--- src/rtl/riesgos_pkg.sv ---
// Shared types and constants for the hazard-detection unit of the filter pipeline.
package riesgos_pkg;

  localparam int unsigned REG_W_DEF = 4;
  localparam int unsigned CNT_W     = 4;

  // Instruction word loaded into IF/ID or ID/EX when flushing or bubbling.
  localparam logic [31:0] NOP_INSTR = 32'h0000_0000;

  typedef enum logic {
    IDLE,
    STALL
  } estado_e;

endpackage

--- src/rtl/contador_stall.sv ---
// Loadable down-counter with zero flag; tracks the remaining load-use stall cycles.
module contador_stall
  import riesgos_pkg::*;
(
  input  logic             clk,
  input  logic             rst_n,
  input  logic             load,
  input  logic [CNT_W-1:0] load_val,
  input  logic             dec,
  output logic [CNT_W-1:0] cnt,
  output logic             zero
);

  logic [CNT_W-1:0] cnt_q;

  always_ff @(posedge clk) begin
    if (!rst_n) begin
      cnt_q <= '0;
    end else if (load) begin
      cnt_q <= load_val;
    end else if (dec && (cnt_q != '0)) begin
      cnt_q <= cnt_q - 1'b1;
    end
  end

  assign cnt  = cnt_q;
  assign zero = (cnt_q == '0);

endmodule

--- src/rtl/deteccion_riesgos.sv ---
// Load-use interlock and taken-branch flush control beside the ID stage.
// Define HAZARD_STATS_EN to add saturating stall/flush event counters.
module deteccion_riesgos
  import riesgos_pkg::*;
#(
  parameter int unsigned REG_W    = REG_W_DEF,
  parameter int unsigned LOAD_LAT = 2
) (
  input  logic             clk,
  input  logic             rst_n,
  input  logic [REG_W-1:0] Ra_Dec,
  input  logic             RE_A_Dec,
  input  logic [REG_W-1:0] Rb_Dec,
  input  logic             RE_B_Dec,
  input  logic [REG_W-1:0] Robj_Reg_Exe,
  input  logic             WE_Reg_Exe,
  input  logic             mem_RE_Reg_Exe,
  input  logic             branch_taken_Exe,
  output logic             stall_pc,
  output logic             stall_if_id,
  output logic             bubble_id_exe,
  output logic             flush_if_id,
  output logic             busy
`ifdef HAZARD_STATS_EN
  ,
  output logic [15:0]      stall_cycles,
  output logic [15:0]      flush_count
`endif
);

  // The first stall cycle is spent in IDLE, so STALL covers the remaining LOAD_LAT-1.
  localparam logic [CNT_W-1:0] CNT_INIT = (LOAD_LAT > 1) ? CNT_W'(LOAD_LAT - 2) : '0;

  estado_e          state_q, state_d;
  logic             lu;
  logic             cnt_load, cnt_dec, cnt_zero;
  logic [CNT_W-1:0] cnt;

  assign lu = mem_RE_Reg_Exe & WE_Reg_Exe &
              ((RE_A_Dec & (Ra_Dec == Robj_Reg_Exe)) | (RE_B_Dec & (Rb_Dec == Robj_Reg_Exe)));

  contador_stall u_contador_stall (
    .clk      (clk),
    .rst_n    (rst_n),
    .load     (cnt_load),
    .load_val (CNT_INIT),
    .dec      (cnt_dec),
    .cnt      (cnt),
    .zero     (cnt_zero)
  );

  always_comb begin
    state_d       = state_q;
    stall_pc      = 1'b0;
    stall_if_id   = 1'b0;
    bubble_id_exe = 1'b0;
    flush_if_id   = 1'b0;
    busy          = 1'b0;
    cnt_load      = 1'b0;
    cnt_dec       = 1'b0;
    unique case (state_q)
      IDLE: begin
        // A taken branch makes the ID instruction wrong-path, so its hazard is moot.
        if (branch_taken_Exe) begin
          flush_if_id   = 1'b1;
          bubble_id_exe = 1'b1;
        end else if (lu) begin
          stall_pc      = 1'b1;
          stall_if_id   = 1'b1;
          bubble_id_exe = 1'b1;
          if (LOAD_LAT > 1) begin
            cnt_load = 1'b1;
            state_d  = STALL;
          end
        end
      end
      STALL: begin
        stall_pc      = 1'b1;
        stall_if_id   = 1'b1;
        bubble_id_exe = 1'b1;
        busy          = 1'b1;
        if (cnt_zero) begin
          state_d = IDLE;
        end else begin
          cnt_dec = 1'b1;
        end
      end
    endcase
    if (!rst_n) begin
      state_d       = IDLE;
      stall_pc      = 1'b0;
      stall_if_id   = 1'b0;
      bubble_id_exe = 1'b0;
      flush_if_id   = 1'b0;
      busy          = 1'b0;
      cnt_load      = 1'b0;
      cnt_dec       = 1'b0;
    end
  end

  always_ff @(posedge clk) begin
    if (!rst_n) begin
      state_q <= IDLE;
    end else begin
      state_q <= state_d;
    end
  end

`ifdef HAZARD_STATS_EN
  always_ff @(posedge clk) begin
    if (!rst_n) begin
      stall_cycles <= '0;
      flush_count  <= '0;
    end else begin
      if (stall_pc && (stall_cycles != 16'hFFFF)) begin
        stall_cycles <= stall_cycles + 16'd1;
      end
      if (flush_if_id && (flush_count != 16'hFFFF)) begin
        flush_count <= flush_count + 16'd1;
      end
    end
  end
`endif

  // EX holds a bubble during STALL, so a taken branch there means upstream broke protocol.
  a_no_branch_in_stall : assert property (@(posedge clk) disable iff (!rst_n)
    (state_q == STALL) |-> !branch_taken_Exe);

  a_cnt_in_range : assert property (@(posedge clk) disable iff (!rst_n)
    (state_q == STALL) |-> (cnt <= CNT_INIT));

endmodule

--- config.mk ---
export PLATFORM = ihp-sg13g2
export DESIGN_NAME = deteccion_riesgos
export DESIGN_NICKNAME = d
export VERILOG_FILES = /design/src/rtl/riesgos_pkg.sv /design/src/rtl/contador_stall.sv /design/src/rtl/deteccion_riesgos.sv
export SDC_FILE = /design/constraint.sdc
export NUM_CORES = 1
export LEC_CHECK = 0
export BUFFER_PORTS_ARGS = -buffer_cell sg13g2_buf_2
export CAP_MARGIN = 20
export CORE_AREA = 35 35 98 101
export DETAILED_ROUTE_END_ITERATION = 10
export DIE_AREA = 0 0 133 136
export MAX_ROUTING_LAYER = Metal4
export PLACE_DENSITY_LB_ADDON = 0.3
export SLEW_MARGIN = 20
export SYNTH_ARGS = -nofsm -noshare
export SYNTH_HDL_FRONTEND = slang
export SYNTH_SLANG_ARGS = --single-unit
--- constraint.sdc ---
create_clock -name clk -period 2.4 [get_ports clk]
set_clock_uncertainty 0.1 [all_clocks]
set_input_delay 0.12 -clock clk [delete_from_list [all_inputs] [get_ports clk]]
set_output_delay 0.12 -clock clk [all_outputs]
set_load 0.1 [all_outputs]
--- ihp-sg13g2_excerpts/config.mk ---
# Excerpt of ihp-sg13g2/config.mk
# The design's config.mk overrides what is set with ?=.
export DONT_USE_CELLS += \
sg13g2_lgcp_1 \
sg13g2_sighold \
sg13g2_slgcp_1 \
sg13g2_dfrbp_2
export CORE_MARGIN ?= 17.5
export PLACE_DENSITY ?= 0.65
export MIN_ROUTING_LAYER    ?= Metal2
export MAX_ROUTING_LAYER    ?= Metal5
--- ihp-sg13g2_excerpts/tech.lef ---
# Excerpt of ihp-sg13g2/lef/sg13g2_tech.lef
LAYER Metal1
  TYPE ROUTING ;
  DIRECTION HORIZONTAL ;
  PITCH 0.42 ;
  WIDTH 0.16 ;
END Metal1
LAYER Metal2
  TYPE ROUTING ;
  DIRECTION VERTICAL ;
  PITCH 0.48 ;
  WIDTH 0.20 ;
END Metal2
LAYER Metal3
  TYPE ROUTING ;
  DIRECTION HORIZONTAL ;
  PITCH 0.42 ;
  WIDTH 0.20 ;
END Metal3
LAYER Metal4
  TYPE ROUTING ;
  DIRECTION VERTICAL ;
  PITCH 0.48 ;
  WIDTH 0.20 ;
END Metal4
LAYER Metal5
  TYPE ROUTING ;
  DIRECTION HORIZONTAL ;
  PITCH 0.42 ;
  WIDTH 0.20 ;
END Metal5
# Excerpt of ihp-sg13g2/lef/sg13g2_stdcell.lef
SITE CoreSite
  CLASS CORE ;
  SIZE 0.48 BY 3.78 ;
END CoreSite
--- ihp-sg13g2_excerpts/setRC.tcl ---
# Excerpt of ihp-sg13g2/setRC.tcl
# kohm/um and pF/um, for estimates until the routed wires are extracted.
set_layer_rc -layer Metal2 -resistance 2.53519E-03 -capacitance 1.69121E-04
set_layer_rc -layer Metal3 -resistance 1.54329E-03 -capacitance 1.82832E-04
set_layer_rc -layer Metal4 -resistance 6.31424E-04 -capacitance 1.66454E-04
set_layer_rc -layer Metal5 -resistance 6.84051E-04 -capacitance 8.57431E-05
set_wire_rc -signal -resistance 2.07259E-03 -capacitance 1.73072E-04
set_wire_rc -clock -resistance 2.48603E-03 -capacitance 1.44812E-04
--- ihp-sg13g2_excerpts/cells.lib ---
/* Parts of the Liberty data used for synthesis and timing (excerpt, values as in the source). It
   holds, for a selection of cell families, the type with the most total area after synthesis of the
   first run. Some cells of the worst setup path after layout of the first run are included. Delay
   tables are given for some arcs of that path, cut to the rows and columns near its slews and
   loads. Of an arc's conditions, only those that set its delay on the path are kept. The other
   tables are samples, cut to their first index points. Everything else is left out. */
/* ihp-sg13g2/lib/sg13g2_stdcell_typ_1p20V_25C.lib */
library (sg13g2_stdcell_typ_1p20V_25C) {
  delay_model : table_lookup;
  capacitive_load_unit (1,pf);
  leakage_power_unit : "1pW";
  time_unit : "1ns";
  voltage_unit : "1V";
  nom_temperature : 25;
  nom_voltage : 1.2;
  operating_conditions (sg13g2_stdcell_typ_1p20V_25C) {
    process : 1;
    temperature : 25;
    voltage : 1.2;
  }
  power_lut_template (POWER_7x7ds1) {
    variable_1 : input_transition_time;
    variable_2 : total_output_net_capacitance;
  }
  lu_table_template (TIMING_DELAY_7x7ds1) {
    variable_1 : input_net_transition;
    variable_2 : total_output_net_capacitance;
  }
  power_lut_template (passive_POWER_7x1ds1) {
    variable_1 : input_transition_time;
  }
  cell (sg13g2_a22oi_1) {
    area : 10.8486;
    pin (Y) {
      direction : "output";
      function : "!((A1*A2)+(B1*B2))";
      timing () {
        related_pin : "A2";
        timing_sense : negative_unate;
        timing_type : combinational;
        when : "(A1 * B1)";
        cell_fall (TIMING_DELAY_7x7ds1) {
          index_1 ("0.0186, 0.0966");
          index_2 ("0.001, 0.0234");
          values ( \
            "0.0483823, 0.143352", \
            "0.0785711, 0.180684" \
          );
        }
      }
    }
    pin (A1) {
      direction : "input";
      capacitance : 0.00310361;
    }
    pin (A2) {
      direction : "input";
      capacitance : 0.00309569;
    }
    pin (B1) {
      direction : "input";
      capacitance : 0.00303787;
    }
    pin (B2) {
      direction : "input";
      capacitance : 0.00301539;
    }
  }
  cell (sg13g2_and4_1) {
    area : 14.5152;
    cell_leakage_power : 151.909;
    pin (X) {
      direction : "output";
      function : "(A*B*C*D)";
      timing () {
        related_pin : "D";
        timing_sense : positive_unate;
        timing_type : combinational;
        cell_rise (TIMING_DELAY_7x7ds1) {
          index_1 ("0.0186, 0.0966");
          index_2 ("0.001, 0.0234, 0.039");
          values ( \
            "0.139669, 0.222515, 0.268042", \
            "0.167619, 0.250848, 0.296248" \
          );
        }
      }
    }
    pin (A) {
      direction : "input";
      capacitance : 0.00236977;
    }
    pin (B) {
      direction : "input";
      capacitance : 0.00249579;
    }
    pin (C) {
      direction : "input";
      capacitance : 0.00249119;
    }
    pin (D) {
      direction : "input";
      capacitance : 0.00249915;
    }
  }
  cell (sg13g2_dfrbpq_1) {
    area : 48.9888;
    cell_leakage_power : 510.516;
    pin (Q) {
      direction : "output";
      function : "IQ";
    }
    pin (CLK) {
      direction : "input";
      capacitance : 0.00276968;
      internal_power () {
        rise_power (passive_POWER_7x1ds1) {
          index_1 ("0.0186, 0.0966, 0.174");
          values ( \
            "0.0110468, 0.0106605, 0.0106869" \
          );
        }
      }
    }
    pin (D) {
      direction : "input";
      capacitance : 0.00141962;
    }
    pin (RESET_B) {
      direction : "input";
      capacitance : 0.00508666;
    }
    ff (IQ,IQN) {
      clear : "RESET_B'";
      clocked_on : "CLK";
      next_state : "D";
    }
  }
  cell (sg13g2_nor3_1) {
    area : 9.072;
    cell_leakage_power : 95.0841;
    pin (Y) {
      direction : "output";
      function : "!(A+B+C)";
    }
    pin (A) {
      direction : "input";
      capacitance : 0.00301098;
    }
    pin (B) {
      direction : "input";
      capacitance : 0.00302226;
    }
    pin (C) {
      direction : "input";
      capacitance : 0.00289876;
    }
  }
  cell (sg13g2_or2_1) {
    area : 9.072;
    pin (X) {
      direction : "output";
      function : "(A+B)";
      timing () {
        related_pin : "B";
        timing_sense : positive_unate;
        timing_type : combinational;
        cell_fall (TIMING_DELAY_7x7ds1) {
          index_1 ("0.0966, 0.174");
          index_2 ("0.001, 0.0234");
          values ( \
            "0.117977, 0.183621", \
            "0.140645, 0.207804" \
          );
        }
      }
    }
    pin (A) {
      direction : "input";
      capacitance : 0.00246875;
    }
    pin (B) {
      direction : "input";
      capacitance : 0.00229712;
    }
  }
  cell (sg13g2_xnor2_1) {
    area : 14.5152;
    pin (Y) {
      direction : "output";
      function : "!(A^B)";
      timing () {
        related_pin : "A";
        timing_sense : positive_unate;
        timing_type : combinational;
        when : "B";
        cell_rise (TIMING_DELAY_7x7ds1) {
          index_1 ("0.0186, 0.0966");
          index_2 ("0.001, 0.0234, 0.039");
          values ( \
            "0.0729248, 0.140903, 0.184162", \
            "0.10391, 0.172873, 0.216345" \
          );
        }
      }
    }
    pin (A) {
      direction : "input";
      capacitance : 0.00562179;
    }
    pin (B) {
      direction : "input";
      capacitance : 0.00508831;
    }
  }
  cell (sg13g2_xor2_1) {
    area : 14.5152;
    cell_leakage_power : 184.817;
    pin (X) {
      direction : "output";
      function : "(A^B)";
      internal_power () {
        related_pin : "B";
        rise_power (POWER_7x7ds1) {
          index_1 ("0.0186, 0.0966, 0.174");
          index_2 ("0.001, 0.0234, 0.039");
          values ( \
            "0.00742155, 0.00698425, 0.00675817", \
            "0.00669373, 0.00663575, 0.00648968", \
            "0.00653117, 0.00655329, 0.00644609" \
          );
        }
      }
    }
    pin (A) {
      direction : "input";
      capacitance : 0.00574527;
    }
    pin (B) {
      direction : "input";
      capacitance : 0.00513561;
    }
  }
}
The excerpt's cells in the synthesized netlist of the first run
{"cell_type": "dfrbpq_1", "n": 5, "total_area_um2": 244.9}
{"cell_type": "xor2_1", "n": 6, "total_area_um2": 87.1}
{"cell_type": "nor3_1", "n": 7, "total_area_um2": 63.5}
{"cell_type": "and4_1", "n": 2, "total_area_um2": 29.0}
{"cell_type": "xnor2_1", "n": 2, "total_area_um2": 29.0}
{"cell_type": "a22oi_1", "n": 2, "total_area_um2": 21.7}
{"cell_type": "or2_1", "n": 2, "total_area_um2": 18.1}
{"cell_type": "types not in the excerpt (11)", "n": 21, "total_area_um2": 179.6}
{"cell_type": "all cells", "n": 47, "total_area_um2": 673.1}

Cell delays on the worst setup path of the routed design of the first run
With extracted wires. A load is pins plus wire; the timer also models wire resistance, so a delay can differ from the table's value at that load.
{"block": "layout_path_start", "kind": "input -> output", "input_arrival_ns": 0.1200}
{"cell_type": "buf_2", "arc": "A -> X", "edges": "rise -> rise", "input_wire_delay_ns": 0.0001, "input_slew_ns": 0.0002, "load_cap_pF": 0.0128, "cell_delay_ns": 0.0651}
{"cell_type": "xnor2_1", "arc": "A -> Y", "edges": "rise -> rise", "input_wire_delay_ns": 0.0001, "input_slew_ns": 0.0358, "load_cap_pF": 0.0043, "cell_delay_ns": 0.0899}
{"cell_type": "and4_1", "arc": "D -> X", "edges": "rise -> rise", "input_wire_delay_ns": 0.0000, "input_slew_ns": 0.0657, "load_cap_pF": 0.0062, "cell_delay_ns": 0.1758}
{"cell_type": "a22oi_1", "arc": "A2 -> Y", "edges": "rise -> fall", "input_wire_delay_ns": 0.0001, "input_slew_ns": 0.0494, "load_cap_pF": 0.0133, "cell_delay_ns": 0.1141}
{"cell_type": "or2_1", "arc": "B -> X", "edges": "fall -> fall", "input_wire_delay_ns": 0.0001, "input_slew_ns": 0.1055, "load_cap_pF": 0.0079, "cell_delay_ns": 0.1409}
{"cell_type": "a21oi_1", "arc": "A2 -> Y", "edges": "fall -> rise", "input_wire_delay_ns": 0.0000, "input_slew_ns": 0.0422, "load_cap_pF": 0.0069, "cell_delay_ns": 0.0987}
{"cell_type": "buf_2", "arc": "A -> X", "edges": "rise -> rise", "input_wire_delay_ns": 0.0001, "input_slew_ns": 0.0936, "load_cap_pF": 0.1049, "cell_delay_ns": 0.2431}
{"block": "layout_capture", "arrival_ns": 1.0502, "required_ns": 2.1800, "slack_ns": 1.1298}

==> results of run 1 <==
-- cells in the final DEF, fill, tap and decap left out, drive strengths merged --
master,n
xor2,6
and4,2
a221oi,1
xnor2,2
a22oi,2
dfrbpq,5
and3,1
mux2,1
nand2b,1
or2,2
inv,4
tiehi,5
nor3,7
buf,26
a21oi,3
nand2,2
nor2,6
nand3,1
-- flip-flops by register name, summed over array words and instances, names as in the netlist --
signal and flops:
u_contador_stall.cnt 4, state_q 1
-- how the worst max path moves through the flow --
stage,start,to,slack (ns),cells past startpoint
floorplan,Robj_Reg_Exe[2],stall_pc,0.48,6
global placement,Robj_Reg_Exe[1],stall_pc,1.16,7
detailed placement,Robj_Reg_Exe[2],stall_if_id,1.13,7
CTS,Robj_Reg_Exe[2],stall_if_id,1.12,7
global route,Robj_Reg_Exe[2],stall_if_id,1.06,7
finish,Robj_Reg_Exe[2],stall_pc,1.13,7
-- report_power, final --
| group | switching, mW | internal (mW) |
|---|---|---|
| sequential | 0.000109 | 0.113 |
| clock | 0.0226 | 0.0258 |
| combinational | 0.0193 | 0.0148 |
-- worst min-delay path, cell delays in order --
cell and delay (ns):
buf_2 0.07, nand3_1 0.04, nor2_1 0.03
-- per-stage QoR --
step                      instances  cell area, um^2  setup slack, ns  power [mW]  hold slack, ns
after floorplan                  51              702            0.483       0.133           0.114
after global placement           73              904             1.16       0.148           0.181
after detailed placement         73              904             1.13       0.148           0.189
after CTS                        77              936             1.12       0.197          0.0426
after global routing             77              936             1.06       0.203          0.0486
final                            77              936             1.13       0.196          0.0453
-- cell families after synthesis --
group | synth area share
simple gates | 0.297
xor+xnor | 0.173
compound gates | 0.0942
flops | 0.364
buf+inv | 0.0350
mux | 0.0270
other cells | 0.0108
-- layout make-up --
type | instances | area [um^2]
clock buffer | 3 | 27.2
inverter | 3 | 16.3
fill | 276 | 2870
multi-input combinational | 37 | 397
tie | 5 | 36.3
sequential | 5 | 245
timing repair buffer | 23 | 209
clock inverter | 1 | 5.44
-- routing by layer --
layer	track usage	part of all wire
Metal2	0.0266	0.40
Metal3	0.0356	0.60
Metal4	0	0.00099
Metal5	-	0
==> out/qor.csv, run 1 <==
metric,value,unit
"Cell Chain, Critical Path","buf_2, xnor2_1, and4_1, a22oi_1, or2_1, a21oi_1, buf_2",
Die H,136,um
Worst path slowest cell,buf_2,
Initial Util,0.177,
hold-fix buffers at CTS,0,
number of I/O port buffers,23,
Worst-Skew Late Latency,0.15,ns
worst hold start,rst_n,
total CTS buffers,3,
routability congestion estimate from global placement,0.676,
Yosys cell types,18,
Worst Reg2Reg Path Length in Cells,4,
overall routing resource usage,0.0221,
crit path DAT,1.05,ns
pwr/cell area,209,nW/um^2
flop-to-flop setup slack,1.38,ns
"Core Util, Final",0.246,
Root Buffer,buf_2,
outcome,finished clean,
worst slew pin tran,0.275,ns
main area contributors after synthesis,"dfrbpq_1 (36%), xor2_1 (13%), nor3_1 (9.4%), nor2_1 (6.5%), and4_1 (4.3%)",
Detail Route Metal3 WL,1220,um
final wirelength,2030,um
reg2reg start,state_q,
TritonRoute pass-1 iters,2,
fmax,0.787,GHz
"delay-heaviest family, CP",simple AND/OR/NAND/NOR gates,
Area Overhead vs Synth,39.1,%
Critical Path Source Type,input pin,
Yosys top cell by area,dfrbpq_1,
CP Buf/Inv Count,2,
final period utilization,0.529,
Syn Area/Cell,14.3,um^2
hold path cells,3,
max-fanout violation count,0,
RSZ-0062 raised after global routing,no,
Synth top area share,0.364,
clock slew at reported path FFs,0.04,ns
core area,3800,um^2
Via Count,380,
Post-CTS Setup Bufs,0,
Tmin final,1.27,ns
slowest cell delay on critical path,0.24,ns
"antenna viol nets, final",0,
antenna violations before repair,0,
Final TNS setup,0,ns
CTS tree,built,
Cells after Synth,47,
worst reg2reg path endpoint,u_contador_stall.cnt[2],
Sink Count,5,
TAP cells,0,
"Setup violations, final",0,
first-pass GRT wire length,2900,um
Syn. warnings,1,
Static Leak,181,nW
final max-slew violation count,0,
Worst slew margin,0.890,
Vias/cell,4.94,
share of cells above drive strength 1,0.338,
Antenna Cells,0,
critical path class,input pin to primary output,
largest net degree at the start of global routing,9,
max_cap viols,0,
row count,16,
CTS H-tree lvls,1,
Wirelength per Cell,26.3,um
via count of the first global-routing pass,425,
worst hold path type,input pin to flip-flop,
initial drt markers,12,
wire length on Metal4,2,um
maximum vdd ir drop,1450,uV
post-cts sizing count,0,
register bit total from synthesis,5,
Post-Synthesis Cell Area,673,um^2
gr ovfl total,0,
Die X,133,um
I/O pin count,24,
crit-path max FO,3,
most frequent CP cell,buf_2,
DRC,0,
final hold vios,0,
worst hold endpoint,u_contador_stall.cnt[3],
"Top FF cell, synth",dfrbpq_1,
WL Metal2,807,um
Critical Path Sink Type,primary output,
most common cell in the synthesized netlist,nor3_1,
# nets final,97,
Synth top cells by count,"nor3_1 (7), nor2_1 (6), xor2_1 (6), dfrbpq_1 (5)",
register area share after synthesis,0.364,
Clock Path Buffers,2,
Worst EP required,2.18,ns
Die Area,18100,um^2
Note: power is estimated with default switching activity, not from simulation.
==> run 2: changes to the inputs <==
clock period = 1 ns   (was 2.4 ns; I/O delays follow)
==> out/qor.csv, run 2 (synthesis gave the netlist of run 1 again) <==
metric,value,unit,change
clock slew at reported path FFs,0.03,ns,was 0.04 ns
max reg flops,4,,unchanged
largest net degree at the start of global routing,8,,was 9
first-pass GRT wire length,3020,um,was 2900 um
dpl ws,-0.0538,ns,was 1.13 ns
DP Area,1030,um^2,was 904 um^2
Worst slew margin,0.912,,was 0.890
via count of the first global-routing pass,422,,was 425
# nets final,105,,was 97
antenna violations before repair,0,,unchanged
GRT Metal3 Usage,0.0174,,was 0.0356
max_cap viols,0,,unchanged
gr ovfl total,0,,unchanged
Sink Count,5,,unchanged
Tmin final,1.02,ns,
Top Registers,"u_contador_stall.cnt x4, state_q x1",,unchanged
"Setup violations, final",2,,was 0
pwr/cell area,412,nW/um^2,was 209 nW/um^2
Via Count,418,,was 380
most frequent cells in the layout,"buf_2 (20), nor2_1 (6), xor2_1 (6), buf_1 (6)",,"was buf_2 (26), nor3_1 (7), nor2_1 (6), xor2_1 (6)"
critical path class,input pin to primary output,,unchanged
routability congestion estimate from global placement,0.584,,was 0.676
violated checks,setup timing,,
placed cells,78,,was 73
final period utilization,1.02,,
"Cell Chain, Critical Path","buf_2, xor2_1, nor3_2, a22oi_1, or2_1, a21oi_2, buf_16",,"was buf_2, xnor2_1, and4_1, a22oi_1, or2_1, a21oi_1, buf_2"
share of cells above drive strength 1,0.365,,was 0.338
overall routing resource usage,0.0225,,was 0.0221
fmax,0.983,GHz,
initial drt markers,11,,was 12
Worst-Skew Late Latency,0.14,ns,was 0.15 ns
core area,3800,um^2,unchanged
dpl hpwl,1880,um,
max-fanout violation count,0,,unchanged
crit path DAT,0.87,ns,was 1.05 ns
final instance area,1180,um^2,was 936 um^2
Area Overhead vs Synth,76.0,%,was 39.1%
Wirelength per Cell,27.0,um,was 26.3 um
"non-filler cells, final",85,,was 77
Metal4 usage,0,,unchanged
setup ws final,-0.0169,ns,was 1.13 ns
maximum vdd ir drop,2870,uV,was 1450 uV
worst slew pin tran,0.220,ns,was 0.275 ns
Critical Path Source Type,input pin,,unchanged
Worst path slowest cell,a21oi_2,,was buf_2
worst hold slack,0.145,ns,was 0.0453 ns
Root Buffer,buf_2,,unchanged
CTS H-tree lvls,1,,unchanged
Clock Path Buffers,2,,unchanged
TritonRoute pass-1 iters,4,,was 2
final max-slew violation count,0,,unchanged
worst hold path type,input pin to flip-flop,,unchanged
row count,16,,unchanged
slowest cell delay on critical path,0.16,ns,was 0.24 ns
crit-path max FO,2,,was 3
grt Metal2 use,0.0515,,was 0.0266
Antenna Cells,0,,unchanged
grt peak-use layer,Metal2,,was Metal3
Static Leak,171,nW,was 181 nW
Worst EP required,0.85,ns,was 2.18 ns
Die X,133,um,unchanged
final hold vios,0,,unchanged
Largest Register,u_contador_stall.cnt,,unchanged
TAP cells,0,,unchanged
outcome,"complete, but fails checks",,was finished clean
Vias/cell,4.92,,was 4.94
Initial Util,0.177,,unchanged
"commonest non-fill, non-tap cell in the layout",buf_2,,unchanged
final wirelength,2300,um,was 2030 um
Die H,136,um,unchanged
total CTS buffers,3,,unchanged
Die Area,18100,um^2,unchanged
CTS tree,built,,unchanged
I/O pin count,24,,unchanged
"antenna viol nets, final",0,,unchanged
RSZ-0062 raised after global routing,yes,,was no
Critical Path Sink Type,primary output,,unchanged
number of I/O port buffers,23,,unchanged
DRC,0,,unchanged
## run 2: changes by cell type in the layout (fill, tap and decap cells not counted)
cell	previous run	this run
buf_4	0	1
buf_8	0	3
buf_1	0	6
a21oi_2	0	1
a21oi_1	3	2
buf_2	26	20
nor3_1	7	5
nor3_2	0	2
inv_1	4	3
dlygate4sd3_1	0	1
buf_16	0	3
inv_2	0	1
## run 2: critical path, delay by kind of cell
| family | cells | cell delay [ns] |
|---|---|---|
| buffers and inverters | 2 | 0.21 |
| xor gates and xnor gates | 1 | 0.10 |
| AOI/OAI and AO/OA | 2 | 0.26 |
| and+or+nand+nor | 2 | 0.24 |
## run 2: cell type report
class	instances	area (um^2)
clock inverters	1	5.44
tie cells	5	36.3
inverters	3	18.1
repair buffers	31	435
fillers	264	2620
clock buffers	3	27.2
multi-input cells	37	417
flip-flops and latches	5	245
## run 2: metal layers
metal | vias to the layer above | routed length [um]
Metal4 | 0 | 32
Metal5 | - | 0
Metal1 | 236 | -
Metal3 | 10 | 651
Metal2 | 172 | 1610
## run 2: final timing paths
check | start | to | slack (ns) | depth (start not counted)
hold / removal | rst_n | u_contador_stall.cnt[1] | 0.15 | 5
setup / recovery | Robj_Reg_Exe[3] | stall_if_id | -0.02 | 7
hold reg to reg | u_contador_stall.cnt[3] | u_contador_stall.cnt[3] | 0.22 | 2
setup reg to reg | u_contador_stall.cnt[0] | u_contador_stall.cnt[2] | 0.01 | 4
## run 2: stage by stage
step                      total power [mW]  utilization  TNS, ns
final                                0.488        0.312  -0.0333
after global routing                 0.503        0.312   -0.160
after global placement               0.364        0.272  -0.0922
after CTS                            0.483        0.300  -0.0576
after detailed placement             0.364        0.272   -0.119
after floorplan                      0.320            -   -0.417
## run 2: report_power, final
part	switching (mW)	total, mW	internal (mW)
Sequential	0.000129	0.271	0.271
Combinational	0.0510	0.110	0.0588
Clock	0.0459	0.108	0.0617
Total	0.0971	0.488	0.391
## run 2: repair_timing
| action | in CTS | in global routing |
|---|---|---|
| setup buffers | 2 | 0 |
| gates resized for setup | 4 | 4 |
| hold buffers | 1 | 0 |
| setup endpoints to repair | 3 | 6 |
| endpoints found under the hold margin | 1 | 0 |
| pin swaps | 7 | 8 |
==> run 3: changes to the inputs <==
SETUP_SLACK_MARGIN = 0.4   (was unset)
==> out/qor.csv, run 3 (synthesis gave the netlist of run 1 again) <==
metric,value,unit,change
"commonest non-fill, non-tap cell in the layout",buf_2,,unchanged
via count of the first global-routing pass,465,,was 422
Top Registers,"u_contador_stall.cnt x4, state_q x1",,unchanged
final max-slew violation count,0,,unchanged
gr ovfl total,0,,unchanged
Die X,133,um,unchanged
routability congestion estimate from global placement,0.585,,was 0.584
Die Area,18100,um^2,unchanged
TritonRoute pass-1 iters,4,,unchanged
worst hold start,rst_n,,unchanged
flop-to-flop setup slack,0.05,ns,was 0.01 ns
"Setup violations, final",0,,was 2
Static Leak,169,nW,was 171 nW
Largest Register,u_contador_stall.cnt,,unchanged
"antenna viol nets, final",0,,unchanged
worst hold endpoint,u_contador_stall.cnt[3],,was u_contador_stall.cnt[1]
Final TNS setup,0,ns,was -0.0333 ns
worst hold slack,-0.00973,ns,was 0.145 ns
Antenna Cells,0,,unchanged
CTS tree,built,,unchanged
worst slew pin tran,0.201,ns,was 0.220 ns
overall routing resource usage,0.0238,,was 0.0225
dpl hpwl,1860,um,was 1880 um
critical path class,input pin to primary output,,unchanged
max_cap viols,0,,unchanged
antenna violations before repair,0,,unchanged
placed cells,80,,was 78
multi-input logic area,417,um^2,unchanged
Vias/cell,4.99,,was 4.92
final instance area,1260,um^2,was 1180 um^2
Critical Path Source Type,input pin,,unchanged
I/O pin count,24,,unchanged
Critical Path Sink Type,primary output,,unchanged
worst reg2reg path endpoint,u_contador_stall.cnt[2],,unchanged
share of cells above drive strength 1,0.382,,was 0.365
Die H,136,um,unchanged
clock slew at reported path FFs,0.04,ns,was 0.03 ns
row count,16,,unchanged
hold path cells,3,,was 5
DP Area,1060,um^2,was 1030 um^2
"Core Util, Final",0.333,,was 0.312
worst hold path type,input pin to flip-flop,,unchanged
total CTS buffers,3,,unchanged
initial drt markers,10,,was 11
RSZ-0062 raised after global routing,yes,,unchanged
Worst-Skew Late Latency,0.14,ns,about the same
reg2reg start,state_q,,was u_contador_stall.cnt[0]
Worst Reg2Reg Path Length in Cells,4,,unchanged
register area,247,um^2,was 245 um^2
first-pass GRT wire length,3170,um,was 3020 um
Tmin final,0.997,ns,was 1.02 ns
max reg flops,4,,unchanged
Clock Path Buffers,2,,unchanged
Sink Count,5,,unchanged
most frequent cells in the layout,"buf_2 (20), buf_1 (10), nor2_1 (6), xor2_1 (6)",,"was buf_2 (20), nor2_1 (6), xor2_1 (6), buf_1 (6)"
core area,3800,um^2,unchanged
DRC,0,,unchanged
max-fanout violation count,0,,unchanged
Worst EP required,0.85,ns,about the same
final hold vios,1,,was 0
"Cell Chain, Critical Path","buf_2, xor2_1, nor3_2, a22oi_1, or2_1, a21oi_2, buf_16",,unchanged
Area Overhead vs Synth,87.9,%,was 76.0%
slowest cell delay on critical path,0.16,ns,about the same
number of I/O port buffers,23,,unchanged
# nets final,109,,was 105
dpl ws,-0.0446,ns,was -0.0538 ns
"delay-heaviest family, CP",compound AO/OA/AOI/OAI gates,,unchanged
Pwr Total,0.494,mW,was 0.488 mW
TAP cells,0,,unchanged
Worst path slowest cell,a21oi_2,,unchanged
Worst slew margin,0.920,,was 0.912
largest net degree at the start of global routing,8,,unchanged
crit path DAT,0.85,ns,was 0.87 ns
Initial Util,0.177,,unchanged
outcome,"complete, but fails checks",,unchanged
maximum vdd ir drop,3660,uV,was 2870 uV
CTS H-tree lvls,1,,unchanged
Via Count,444,,was 418
crit-path max FO,2,,unchanged
CP Buf/Inv Count,2,,unchanged
Root Buffer,buf_2,,unchanged
final wirelength,2190,um,was 2300 um
setup ws final,0.00280,ns,was -0.0169 ns
Wirelength per Cell,24.6,um,was 27.0 um
"non-filler cells, final",89,,was 85
pwr/cell area,390,nW/um^2,was 412 nW/um^2
fmax,1.00,GHz,was 0.983 GHz
Filler cells,259,,was 264
final period utilization,0.997,,was 1.02
violated checks,hold timing,,was setup timing
[run 3: cell type report]
| class | instances | share of cell area |
|---|---|---|
| multi-input combinational | 37 | 0.330 |
| sequential | 5 | 0.195 |
| tie | 5 | 0.0287 |
| clock buffer | 3 | 0.0215 |
| clock inverter | 1 | 0.00430 |
| timing repair buffer | 35 | 0.397 |
| inverter | 3 | 0.0230 |
[run 3: per-layer routing]
metal | wire, um | track usage | part of all wire | up-vias
Metal5 | 0 | - | 0 | -
Metal4 | 8 | 0 | 0.0037 | 0
Metal3 | 668 | 0.0180 | 0.30 | 4
Metal2 | 1510 | 0.0550 | 0.69 | 196
Metal1 | - | - | - | 244
[run 3: timing repair]
item | in CTS | in global routing
resized for setup | 11 | 2
setup buffers | 3 | 2
hold endpoints to repair | 1 | 1
pin swaps | 10 | 5
cloned | 0 | 0
endpoints found under the setup margin | 10 | 10
[run 3: worst register-to-register path: cells and delay by family (launching register included)]
| family | cells | stage delay, ns |
|---|---|---|
| and+or+nand+nor | 3 | 0.32 |
| DFF | 1 | 0.20 |
| muxes | 1 | 0.21 |
[run 3: power breakdown]
group | switching [mW] | total [mW] | internal [mW]
registers | 0.000219 | 0.271 | 0.271
clock network | 0.0486 | 0.110 | 0.0617
logic | 0.0506 | 0.112 | 0.0612
total | 0.0994 | 0.494 | 0.394
[run 3: how the worst max path moves through the flow]
stage	from	cells after the start	to	slack (ns)
2_1_floorplan	Robj_Reg_Exe[1]	6	stall_pc	-0.22
3_3_place_gp	Robj_Reg_Exe[0]	7	stall_if_id	-0.04
3_5_place_dp	Robj_Reg_Exe[2]	7	stall_if_id	-0.04
4_1_cts	Ra_Dec[2]	7	stall_if_id	-0.03
5_1_grt	Robj_Reg_Exe[2]	7	stall_pc	-0.08
6_report	Robj_Reg_Exe[3]	7	stall_if_id	0.003
